**src/rtl/spi_master_ctrl.sv**
```systemverilog
// SPI master for 1..8 byte transactions in any SPI mode, with a one-deep
// next-byte buffer so consecutive bytes can stream without a clock gap.
module spi_master_ctrl #(
  parameter int unsigned CLK_DIV = 4
) (
  input  logic       i_clk,
  input  logic       i_rst,
  input  logic       i_tx_vd,
  input  logic [7:0] i_tx_data,
  input  logic [2:0] i_num_bytes,
  input  logic       i_cpol,
  input  logic       i_cpha,
  output logic       o_tx_ready,
  output logic       o_sclk,
  output logic       o_cs_n,
  output logic       o_mosi,
  output logic       o_leading_edge,
  output logic       o_trailing_edge,
  output logic [2:0] o_bit_count,
  output logic [2:0] o_byte_count,
  output logic       o_busy,
  output logic       o_done
);

  localparam int unsigned   CW         = $clog2(CLK_DIV + 1);
  localparam logic [CW-1:0] DIV_RELOAD = CW'(CLK_DIV - 1);
  localparam logic [CW-1:0] DIV_ONE    = CW'(1);

  localparam logic [2:0] ST_IDLE  = 3'd0;
  localparam logic [2:0] ST_SETUP = 3'd1;
  localparam logic [2:0] ST_XFER  = 3'd2;
  localparam logic [2:0] ST_WAIT  = 3'd3;
  localparam logic [2:0] ST_HOLD  = 3'd4;

  logic [2:0]    state;
  logic [CW-1:0] div_cnt;
  logic          armed;
  logic          sclk_q;
  logic          mosi_q;
  logic          lead_q;
  logic          trail_q;
  logic          done_q;
  logic          cpol_q;
  logic          cpha_q;
  logic [2:0]    num_q;
  logic [2:0]    bit_cnt;
  logic [2:0]    byte_cnt;
  logic [7:0]    tx_byte;
  logic [7:0]    nxt_byte;
  logic          buf_full;

  logic          tx_ready;
  logic          accept;
  logic          div_zero;
  logic          more_bytes;
  logic          lead_phase;
  logic          next_avail;
  logic [7:0]    next_src;
  logic [2:0]    cur_idx;
  logic [2:0]    nxt_idx;

  always_comb begin
    tx_ready = 1'b0;
    case (state)
      ST_IDLE: tx_ready = armed;
      ST_XFER: tx_ready = (bit_cnt == 3'd7) && more_bytes && !buf_full;
      ST_WAIT: tx_ready = !buf_full;
      default: tx_ready = 1'b0;
    endcase
  end

  assign accept     = i_tx_vd && tx_ready;
  assign div_zero   = (div_cnt == '0);
  assign more_bytes = (byte_cnt != num_q);
  // sclk back at its idle level means the next toggle is a leading edge
  assign lead_phase = (sclk_q == cpol_q);
  // a byte offered on the very edge that ends the current one still streams gap-free
  assign next_avail = buf_full || accept;
  assign next_src   = buf_full ? nxt_byte : i_tx_data;
  assign cur_idx    = 3'd7 - bit_cnt;
  assign nxt_idx    = 3'd6 - bit_cnt;

  always_ff @(posedge i_clk) begin
    if (!i_rst) begin
      state    <= ST_IDLE;
      div_cnt  <= '0;
      armed    <= 1'b0;
      sclk_q   <= 1'b0;
      mosi_q   <= 1'b0;
      lead_q   <= 1'b0;
      trail_q  <= 1'b0;
      done_q   <= 1'b0;
      cpol_q   <= 1'b0;
      cpha_q   <= 1'b0;
      num_q    <= '0;
      bit_cnt  <= '0;
      byte_cnt <= '0;
      tx_byte  <= '0;
      nxt_byte <= '0;
      buf_full <= 1'b0;
    end else begin
      armed   <= 1'b1;
      lead_q  <= 1'b0;
      trail_q <= 1'b0;
      done_q  <= 1'b0;
      case (state)
        ST_IDLE: begin
          sclk_q <= i_cpol;
          if (accept) begin
            tx_byte  <= i_tx_data;
            num_q    <= i_num_bytes;
            cpol_q   <= i_cpol;
            cpha_q   <= i_cpha;
            bit_cnt  <= '0;
            byte_cnt <= '0;
            buf_full <= 1'b0;
            div_cnt  <= DIV_RELOAD;
            if (!i_cpha) mosi_q <= i_tx_data[7];
            state    <= ST_SETUP;
          end
        end

        ST_SETUP: begin
          if (div_zero) begin
            div_cnt <= DIV_RELOAD;
            state   <= ST_XFER;
          end else begin
            div_cnt <= div_cnt - DIV_ONE;
          end
        end

        ST_XFER: begin
          if (accept) begin
            nxt_byte <= i_tx_data;
            buf_full <= 1'b1;
          end
          if (!div_zero) begin
            div_cnt <= div_cnt - DIV_ONE;
          end else begin
            div_cnt <= DIV_RELOAD;
            sclk_q  <= ~sclk_q;
            if (lead_phase) begin
              lead_q <= 1'b1;
              if (cpha_q) mosi_q <= tx_byte[cur_idx];
            end else begin
              trail_q <= 1'b1;
              if (bit_cnt != 3'd7) begin
                bit_cnt <= bit_cnt + 3'd1;
                if (!cpha_q) mosi_q <= tx_byte[nxt_idx];
              end else begin
                bit_cnt <= '0;
                if (!more_bytes) begin
                  state <= ST_HOLD;
                end else begin
                  byte_cnt <= byte_cnt + 3'd1;
                  if (next_avail) begin
                    tx_byte  <= next_src;
                    buf_full <= 1'b0;
                    if (!cpha_q) mosi_q <= next_src[7];
                  end else begin
                    state <= ST_WAIT;
                  end
                end
              end
            end
          end
        end

        // the leading edge of the resumed byte is issued here, CLK_DIV cycles after the byte arrives
        ST_WAIT: begin
          if (accept) begin
            nxt_byte <= i_tx_data;
            buf_full <= 1'b1;
            div_cnt  <= DIV_RELOAD;
            if (!cpha_q) mosi_q <= i_tx_data[7];
          end else if (buf_full) begin
            if (div_zero) begin
              tx_byte  <= nxt_byte;
              buf_full <= 1'b0;
              div_cnt  <= DIV_RELOAD;
              sclk_q   <= ~sclk_q;
              lead_q   <= 1'b1;
              if (cpha_q) mosi_q <= nxt_byte[7];
              state    <= ST_XFER;
            end else begin
              div_cnt <= div_cnt - DIV_ONE;
            end
          end
        end

        ST_HOLD: begin
          if (div_zero) begin
            done_q <= 1'b1;
            state  <= ST_IDLE;
          end else begin
            div_cnt <= div_cnt - DIV_ONE;
          end
        end

        default: state <= ST_IDLE;
      endcase
    end
  end

  assign o_tx_ready      = tx_ready;
  assign o_busy          = (state != ST_IDLE);
  assign o_cs_n          = (state == ST_IDLE);
  assign o_sclk          = (state == ST_IDLE) ? (i_cpol && armed) : sclk_q;
  assign o_mosi          = mosi_q;
  assign o_leading_edge  = lead_q;
  assign o_trailing_edge = trail_q;
  assign o_bit_count     = bit_cnt;
  assign o_byte_count    = byte_cnt;
  assign o_done          = done_q;

endmodule

```
**config.mk**
```make
export PLATFORM = asap7
export DESIGN_NAME = spi_master_ctrl
export DESIGN_NICKNAME = d
export VERILOG_FILES = /design/src/rtl/spi_master_ctrl.sv
export SDC_FILE = /design/constraint.sdc
export NUM_CORES = 1
export LEC_CHECK = 0
export ABC_AREA = 1
export BUFFER_PORTS_ARGS = -buffer_cell BUFx2_ASAP7_75t_R
export CAP_MARGIN = 5
export CORE_ASPECT_RATIO = 1.4
export CORE_UTILIZATION = 50
export CORNER = BC
export DETAILED_ROUTE_END_ITERATION = 8
export PLACE_DENSITY = 0.76
export RECOVER_POWER = 100
export SYNTH_ARGS = -nofsm -noshare
export SYNTH_HDL_FRONTEND = slang
export SYNTH_SLANG_ARGS = --single-unit
```
**constraint.sdc**
```tcl
# times in ps, capacitances in fF
create_clock -name i_clk -period 317 [get_ports i_clk]
set_input_delay 63.4 -clock i_clk [delete_from_list [all_inputs] [get_ports i_clk]]
set_output_delay 63.4 -clock i_clk [all_outputs]
set_load 5 [all_outputs]
```
==> results of run 1 <==
-- layout make-up --
type / instances / area, sq um
flip-flops and latches: 40 / 11.7
multi-input cells: 242 / 25.8
fillers: 449 / 36.9
repair buffers: 35 / 2.60
inverters: 49 / 2.58
well taps: 80 / 2.33
clock buffers: 8 / 1.50
-- per-layer routing --
metal | GRT usage | up-vias
M7 | 0 | -
M6 | 0 | 0
M5 | 0.0157 | 0
M4 | 0.0204 | 27
M3 | 0.185 | 124
M2 | 0.151 | 1547
M1 | - | 1201
-- kinds of logic after synthesis --
logic type             count (synthesis)  share of synthesized area
AND/OR/NAND/NOR                      126                      0.308
buffers and inverters                 67                      0.109
AO/OA/AOI/OAI                        112                      0.292
XOR/XNOR                               4                     0.0152
flip-flops                            40                      0.276
-- worst max path at each step --
stage	to	slack, ps	cells after the start
5_1_grt	state[0]	11	10
6_report	tx_byte[3]	18	9
2_1_floorplan	tx_byte[2]	51	12
4_1_cts	o_sclk	28	5
3_3_place_gp	nxt_byte[3]	47	9
3_5_place_dp	nxt_byte[5]	43	9
-- worst max-delay path, cell delays in order (launching register included) --
cell	delay, ps
DFFHQNx1	53
INVx1	34
NOR2x1	39
NAND2x1	45
AO21x1	24
AND3x1	20
NAND2x1	7
AO21x2	38
OAI21x1	18
AOI21x1	8
-- cells in the final DEF, fill, tap and decap left out, types with 3 or more instances in the layout --
cell type	count
INVx1	46
AND3x1	16
DFFHQNx1	40
OA211x2	11
AND2x2	9
NAND2x2	5
BUFx4	5
OAI21x1	27
NAND3x1	10
BUFx2	32
AO21x1	22
NOR2x1	31
XOR2x2	3
NOR3x1	7
AOI21x1	30
OA21x2	16
NAND2x1	40
BUFx3	3
-- stage by stage --
stage | power [mW] | utilization
finish | 1.12 | 0.557
floorplan | 0.906 | -
global placement | 0.941 | 0.543
CTS | 1.14 | 0.561
global route | 1.16 | 0.557
detailed placement | 0.944 | 0.543
-- power breakdown --
part | internal, mW | switching, mW | total [mW]
Clock | 0.129 | 0.0707 | 0.200
Sequential | 0.261 | 0.0465 | 0.308
Combinational | 0.220 | 0.396 | 0.616
-- state kept, by name, indices dropped and copies added (netlist names) --
name and flops:
sclk_q 1, armed 1, cpol_q 1, div_cnt 3, o_byte_count 3, cpha_q 1
num_q 3, nxt_byte 8, state 3, o_leading_edge 1, o_bit_count 3, tx_byte 8
o_mosi 1, buf_full 1, o_done 1, o_trailing_edge 1
==> impl_results.md, run 1 <==
- Clk_skew: 3.84 ps
- Hold Path End: tx_byte[7]
- Top layer in use: M5
- Crit path max fanout: 16
- Synthesized instance count: 349
- Total CTS buffers: 5
- Worst slew pin tran: 88.3 ps
- Wire length per cell: 1.69 microns
- Reg2Reg Launch Point: state[2]
- Count of cell types in the netlist: 36
- Die X: 9.78 microns
- Seq/Total Area, Yosys: 0.276
- Power Density: 24200 nW/um^2
- Via count: 2899
- M3 WL: 435 microns
- Cts hold-fix bufs: 0
- Iteration-0 DRC Markers: 30
- Post-Route WL: 767 microns
- Syn-to-layout area delta: 9.78%
- Share of layout cells above drive strength 1: 0.257
- Initial Util: 0.508
- Tmin final: 299 ps
- Max Cap Violations: 0
- Core Rows: 40
- Synthesized cell area: 42.3 sq um
- Worst hold stages: 1
- Die height: 12.9 microns
- Normalized max-slew margin: 0.724
- Crit path from: state[2]
- Worst R2R Path Depth: 9
- Dominant synthesized flop cell: DFFHQNx1
- Post-DP HPWL: 616 microns
- Finished Cell Area: 46.5 sq um
- Clock Path Buffers: 2
- Via/cell ratio: 6.39
- DRC viols: 0
- Hold path start: tx_byte[7]
- Crit start category: flop
- Post-synth top cells: 43 x INVx1, 40 x DFFHQNx1, 38 x NAND2x1
- First-pass GRT wire length: 1.29 mm
- M2 Routed Length: 261 microns
- FF-to-FF setup slack: 18 ps
- # resized after CTS: 0
- Critical path required time: 358 ps
- Root Driver: BUFx4
- Layout Cells excl Fill: 454
- Input/output buffers: 29
- H-tree Lvls: 2
- Dpl cell area: 45.3 sq um
- M4 Wirelength: 52 microns
- Synth warn: 1
- Cell count after placement: 446
- Diode count: 0
- FF-to-FF End: tx_byte[3]
- Vias in the first global route: 2824
- Drt pass-1 iters: 4
- Outcome: completed
- Top-area cell type share of the netlist area: 0.276
- RePlAce Congestion: 0.597
- RSZ-0062 raised after global routing: no
- # IOs: 30
- Syn_area_per_cell: 0.121 sq um
- CORE AREA: 83.4 sq um
- P_leak: 27.5 nW
- Post-CTS Setup Inserts: 0
- Async S/R FF share, synth: 0
- # setup viols final: 0
- Post-synthesis cell type with the largest combined area: DFFHQNx1
- Crit. End Element: flop
- Worst slack, placed: 42.5 ps
- Setup_tns: 0 ps
- Final period util: 0.943
- Die area: 126 sq um
- Worst-skew pair later-pin latency: 43 ps
- Critical path class: reg2reg
- Final slew viol count: 0
- Worst setup margin: 18.1 ps
- Maximum clock frequency: 3350 MHz
- CTS tree: built
- Type of the worst min-delay path: reg2reg
- Final net count: 389
- Routed Antenna Nets: 0
- Worst-path clk slew: 21 ps
- Top cells by area, synth: DFFHQNx1 28%, AOI21x1 8.3%, NAND2x1 7.9%
- IR drop worst, VDD: 6.20 mV
- Hold Slack: 36.0 ps
- Clock Sinks: 40
- Endpoints failing hold: 0
- Largest net degree at the start of global routing: 23
- Grt total ovfl: 0
- Count leader, synth: INVx1
- Synthesized flop and latch total: 40
- Crit path DAT: 340 ps
- Total track usage: 0.0778
- Syn nets: 365
Power figures use the tool's default switching activity.
==> run 2, diff against run 1 <==
Settings changed: ABC_AREA 1 to default, CORE_UTILIZATION 50 to 41, PLACE_DENSITY 0.76 to 0.66.
==> run 2 against run 1 <==
Cell count decreased by 12%. Flip-flop and latch count unchanged. Area after synthesis is 14% lower. Combinational power down 31%. Non-clock buffer count shrank 2. Largest power group unchanged. Die area increased by 3.5%. Power down 21%. Sequential share of layout area grew 3.7 points. Register-to-register slack better by 20 ps.
==> impl_results.md, run 2 <==
- Crit-path slowest cell: DFFHQNx1
- Top cells by area, synth: DFFHQNx1 32%, OA211x2 10%, NAND2x1 9.2%
- Clock Sinks: 40
- Via/cell ratio: 6.76
- Dominant synthesized flop cell: DFFHQNx1
- Count leader, synth: DFFHQNx1
- Layout Cells excl Fill: 399
- Routed Antenna Nets: 0
- Post-synth top cells: 40 x DFFHQNx1, 38 x NAND2x1, 32 x OA211x2
- Power Density: 21900 nW/um^2
- Die height: 13.1 microns
- Normalized max-slew margin: 0.678
- Sequential Area: 11.7 sq um
- Tmin final: 294 ps
- Post-Route WL: 704 microns
- Cell Int Power: 547 uW
- Worst slew pin tran: 103 ps
- Worst setup margin: 23.4 ps
- H-tree Lvls: 2
- Total CTS buffers: 5
- CP peak stage delay: 59 ps
- P_leak: 25.2 nW
- Cts hold-fix bufs: 0
- Setup_tns: 0 ps
- Area occupied by multi-input gates: 21.5 sq um
- Diode count: 0
- DRC viols: 0
- Crit. End Element: output port
- RSZ-0062 raised after global routing: no
- Worst slack, placed: 60.1 ps
- Most frequent cells in the layout: 40 x DFFHQNx1, 39 x NAND2x1, 33 x BUFx2
- IR drop worst, VDD: 5.29 mV
- Total track usage: 0.0669
- Seq/Total Area, Yosys: 0.322
- Crit start category: flop
- Cell count after placement: 391
- Synthesized flop and latch total: 40
- # IOs: 30
- Switching share of total power: 0.384
- Hold path start: i_tx_data[3]
- # setup viols final: 0
- Final period util: 0.926
- Largest net degree at the start of global routing: 38
- Share of layout cells above drive strength 1: 0.357
- Grt total ovfl: 0
- Root Driver: BUFx4
- Outcome: completed
- RePlAce Congestion: 0.539
- Die area: 130 sq um
- CP top delay family: buffers and inverters
- Reg2Reg Launch Point: state[1]
- Syn-to-layout area delta: 11.9%
- CP Cell Sequence: INVx1, AND5x1, AO211x2, BUFx2
- Via count: 2697
- Synth warn: 1
- Synthesized instance count: 298
- Clk pwr share: 0.193
- Top-area cell type share of the netlist area: 0.322
- Final net count: 334
- Bufs and invs on worst path: 2
- Worst-skew pair later-pin latency: 42 ps
- Initial Util: 0.425
- Syn_area_per_cell: 0.121 sq um
- Top flop regs: nxt_byte: 8 flops, tx_byte: 8 flops
- Core Rows: 40
- Maximum clock frequency: 3410 MHz
- Sequential share of power: 0.329
- Endpoints failing hold: 0
- Max Cap Violations: 0
- # resized after CTS: 0
- Worst-path clk slew: 19 ps
- Clk_skew: 2.29 ps
- Input/output buffers: 29
- Critical path class: reg2out
- Die X: 9.94 microns
- Count of cell types in the netlist: 34
- Post-DP HPWL: 513 microns
- Commonest non-fill, non-tap cell in the layout: DFFHQNx1
- Crit path DAT: 230 ps
- Final slew viol count: 0
- Crit path max fanout: 11
- Crit path from: state[1]
- Gate power share: 0.478
- CORE AREA: 85.1 sq um
- Net Switching: 341 uW
- Type of the worst min-delay path: in2reg
- CTS tree: built
- Async S/R FF share, synth: 0
- Post-CTS Setup Inserts: 0
- Synthesized cell area: 36.2 sq um
- First-pass GRT wire length: 1.16 mm
- Iteration-0 DRC Markers: 55
- Filler instances: 440
- Clock Path Buffers: 2
- Vias in the first global route: 2483
- Post-synthesis cell type with the largest combined area: DFFHQNx1
- Wire length per cell: 1.76 microns
- Syn nets: 314
- Critical path required time: 254 ps
- Drt pass-1 iters: 4
==> run 2: layout make-up <==
cell class,count,area share
multi-input combinational,208,0.531
sequential,40,0.288
timing repair buffer,33,0.0594
tap,80,0.0576
inverter,30,0.0328
clock buffer,7,0.0292
clock inverter,1,0.00180
==> run 2: stage by stage <==
step / total power [mW] / instance area (sq um) / hold WS (ps) / utilization
3_5_place_dp: 0.727 / 39.4 / 47.7 / 0.463
6_report: 0.888 / 40.5 / 39.9 / 0.476
4_1_cts: 0.895 / 40.6 / 39.0 / 0.477
5_1_grt: 0.918 / 40.5 / 38.0 / 0.476
3_3_place_gp: 0.727 / 39.4 / 47.2 / 0.463
2_1_floorplan: 0.682 / 36.2 / 45.8 / -
==> run 2: routing by layer <==
| layer | vias to the layer above | track usage | routed length, microns |
|---|---|---|---|
| M1 | 1080 | - | - |
| M6 | 0 | 0 | 0 |
| M4 | 14 | 0.0234 | 64 |
| M2 | 1474 | 0.153 | 277 |
| M7 | - | 0 | 0 |
| M3 | 129 | 0.132 | 347 |
| M5 | 0 | 0.0169 | 14 |
==> run 2: power by group through the flow <==
| stage | registers, mW | logic (mW) | clock network (mW) |
|---|---|---|---|
| 2_1_floorplan | 0.288 | 0.394 | 0 |
| 3_3_place_gp | 0.300 | 0.427 | 0 |
| 3_5_place_dp | 0.300 | 0.427 | 0 |
| 4_1_cts | 0.293 | 0.428 | 0.174 |
| 5_1_grt | 0.295 | 0.444 | 0.179 |
| 6_report | 0.293 | 0.425 | 0.171 |
==> run 2: path summary, 6_finish.rpt <==
| kind | endpoint | slack, ps | cells past startpoint |
|---|---|---|---|
| setup / recovery | o_tx_ready | 23 | 4 |
| setup reg to reg | tx_byte[2] | 38 | 8 |
| hold reg to reg | div_cnt[2] | 49 | 2 |
| hold / removal | nxt_byte[3] | 40 | 2 |
==> run 2: logic make-up after synthesis <==
group                     share of synthesized area
and+or+nand+nor                               0.280
buffers and inverters                        0.0818
DFF                                           0.322
xor gates and xnor gates                     0.0270
AOI/OAI and AO/OA                             0.290
==> run 3, diff against run 2 <==
Settings changed: BUFFER_PORTS_ARGS -buffer_cell BUFx2_ASAP7_75t_R to default, DONT_BUFFER_PORTS from default to 1, PLACE_DENSITY 0.66 to 0.69.
==> run 3 against run 2 <==
Final area down 5.0%. Worst setup slack lost 8.6 ps. Worst hold slack got worse by 31 ps. Critical path depth did not move. Register-to-register slack worse by 10 ps. Via count fell by 5.7%. Flip-flop and latch count unchanged. Fmax fell by 2.9%. Critical path type unchanged. Critical endpoint is now o_sclk. Largest cell class unchanged.
==> impl_results.md, run 3 (synthesis results as in run 2) <==
- Normalized max-slew margin: 0.714
- # IOs: 30
- Filler instances: 441
- Worst-path clk slew: 19 ps
- Most frequent cells in the layout: 40 x DFFHQNx1, 39 x NAND2x1, 32 x OA211x2
- Die area: 130 sq um
- Final period util: 0.954
- # setup viols final: 0
- Share of layout cells above drive strength 1: 0.296
- CTS tree: built
- DRC viols: 0
- Wire length per cell: 1.83 microns
- Crit-path slowest cell: DFFHQNx1
- Drt pass-1 iters: 3
- Reg2Reg Launch Point: state[1]
- Critical path required time: 254 ps
- Type of the worst min-delay path: in2reg
- IR drop worst, VDD: 5.99 mV
- Cts hold-fix bufs: 0
- Initial Util: 0.425
- Clock Sinks: 40
- M2 Routed Length: 265 microns
- Crit path DAT: 239 ps
- RSZ-0062 raised after global routing: no
- M4 Wirelength: 67 microns
- CP peak stage delay: 74 ps
- CP Cell Sequence: NAND2x2, INVx2, AND3x1, AO21x1
- Tmin final: 302 ps
- Critical path class: reg2out
- Die X: 9.94 microns
- Routed Antenna Nets: 0
- FF-to-FF End: tx_byte[2]
- Post-Route WL: 680 microns
- Via count: 2542
- Crit start category: flop
- Via/cell ratio: 6.85
- Sequential Area: 11.7 sq um
- CP top delay family: flip-flops
- Stages on worst setup path: 4
- First-pass GRT wire length: 1.12 mm
- Final net count: 306
- CORE AREA: 85.1 sq um
- Area occupied by multi-input gates: 21.5 sq um
- Worst-skew pair later-pin latency: 43 ps
- Endpoints failing hold: 0
- Total track usage: 0.0655
- FF-to-FF setup slack: 27 ps
- Core Rows: 40
- H-tree Lvls: 2
- Crit. End Element: output port
- P_leak: 23.9 nW
- Clk_skew: 2.64 ps
- RePlAce Congestion: 0.515
- Crit path max fanout: 16
- CP endpoint: o_sclk
- Top flop regs: nxt_byte: 8 flops, tx_byte: 8 flops
- Root Driver: BUFx4
- Syn-to-layout area delta: 6.28%
- Crit path from: state[2]
- Hold Slack: 8.66 ps
- Iteration-0 DRC Markers: 93
- Max Cap Violations: 0
- Commonest non-fill, non-tap cell in the layout: DFFHQNx1
- Largest net degree at the start of global routing: 38
- M3 WL: 325 microns
- Vias in the first global route: 2373
- Maximum clock frequency: 3310 MHz
- Worst slew pin tran: 91.5 ps
- Power Density: 22500 nW/um^2
- Clock Path Buffers: 2
- Bufs and invs on worst path: 1
- Outcome: completed
- Final slew viol count: 0
- Total CTS buffers: 5
- Setup_tns: 0 ps
- Diode count: 0
- Post-CTS Setup Inserts: 0
- Grt total ovfl: 0
- # resized after CTS: 0
- Input/output buffers: 0
- Die height: 13.1 microns
- Post-DP HPWL: 497 microns
- Worst R2R Path Depth: 8
-- run 3: changes by cell type in the layout (fill, tap and decap cells not counted), sizes merged --
cell,delta
BUF,-28
-- run 3: worst min-delay path by stage --
| stage | start | endpoint | slack [ps] | depth (start not counted) |
|---|---|---|---|---|
| 4_1_cts | i_rst | armed | 8 | 0 |
| 3_3_place_gp | div_cnt[2] | div_cnt[2] | 47 | 2 |
| 6_report | i_rst | armed | 9 | 0 |
| 5_1_grt | i_rst | armed | 6 | 0 |
| 3_5_place_dp | div_cnt[2] | div_cnt[2] | 48 | 2 |
| 2_1_floorplan | div_cnt[2] | div_cnt[2] | 46 | 2 |
-- run 3: per-layer routing --
layer  GRT usage  up-vias  share of wire
M1             -     1024              -
M2         0.142     1381           0.39
M3         0.128      118           0.48
M4        0.0281       19          0.099
M5        0.0219        0          0.031
M6             0        0              0
M7             0        -              0
-- run 3: layout make-up --
| cell class | instances | share of cell area |
|---|---|---|
| tap | 80 | 0.0606 |
| clock inverter | 1 | 0.00189 |
| sequential | 40 | 0.303 |
| clock buffer | 7 | 0.0307 |
| timing repair buffer | 5 | 0.00985 |
| inverter | 30 | 0.0345 |
| multi-input combinational | 208 | 0.559 |
-- run 3: power by group --
part	leakage (nW)	internal, mW	switching, mW
Clock	1.11	0.103	0.0697
Combinational	16.2	0.180	0.221
Sequential	6.54	0.250	0.0410
Total	23.9	0.533	0.332
-- run 3: per-stage QoR --
stage / power (mW) / util / setup WS, ps / area [sq um] / std cells
after detailed placement: 0.703 / 0.439 / 53.1 / 37.4 / 363
final: 0.865 / 0.452 / 14.7 / 38.5 / 371
after CTS: 0.872 / 0.453 / 12.9 / 38.6 / 371
after global placement: 0.703 / 0.439 / 54.7 / 37.4 / 363
after global routing: 0.893 / 0.452 / 5.74 / 38.5 / 371
after floorplan: 0.682 / - / 62.2 / 36.2 / 298
-- run 3: worst register-to-register path: cells and delay by family (launching register included) --
| kind | cells | stage delay [ps] |
|---|---|---|
| compound gates | 4 | 104 |
| buf+inv | 2 | 68 |
| flops | 1 | 61 |
| simple gates | 2 | 56 |
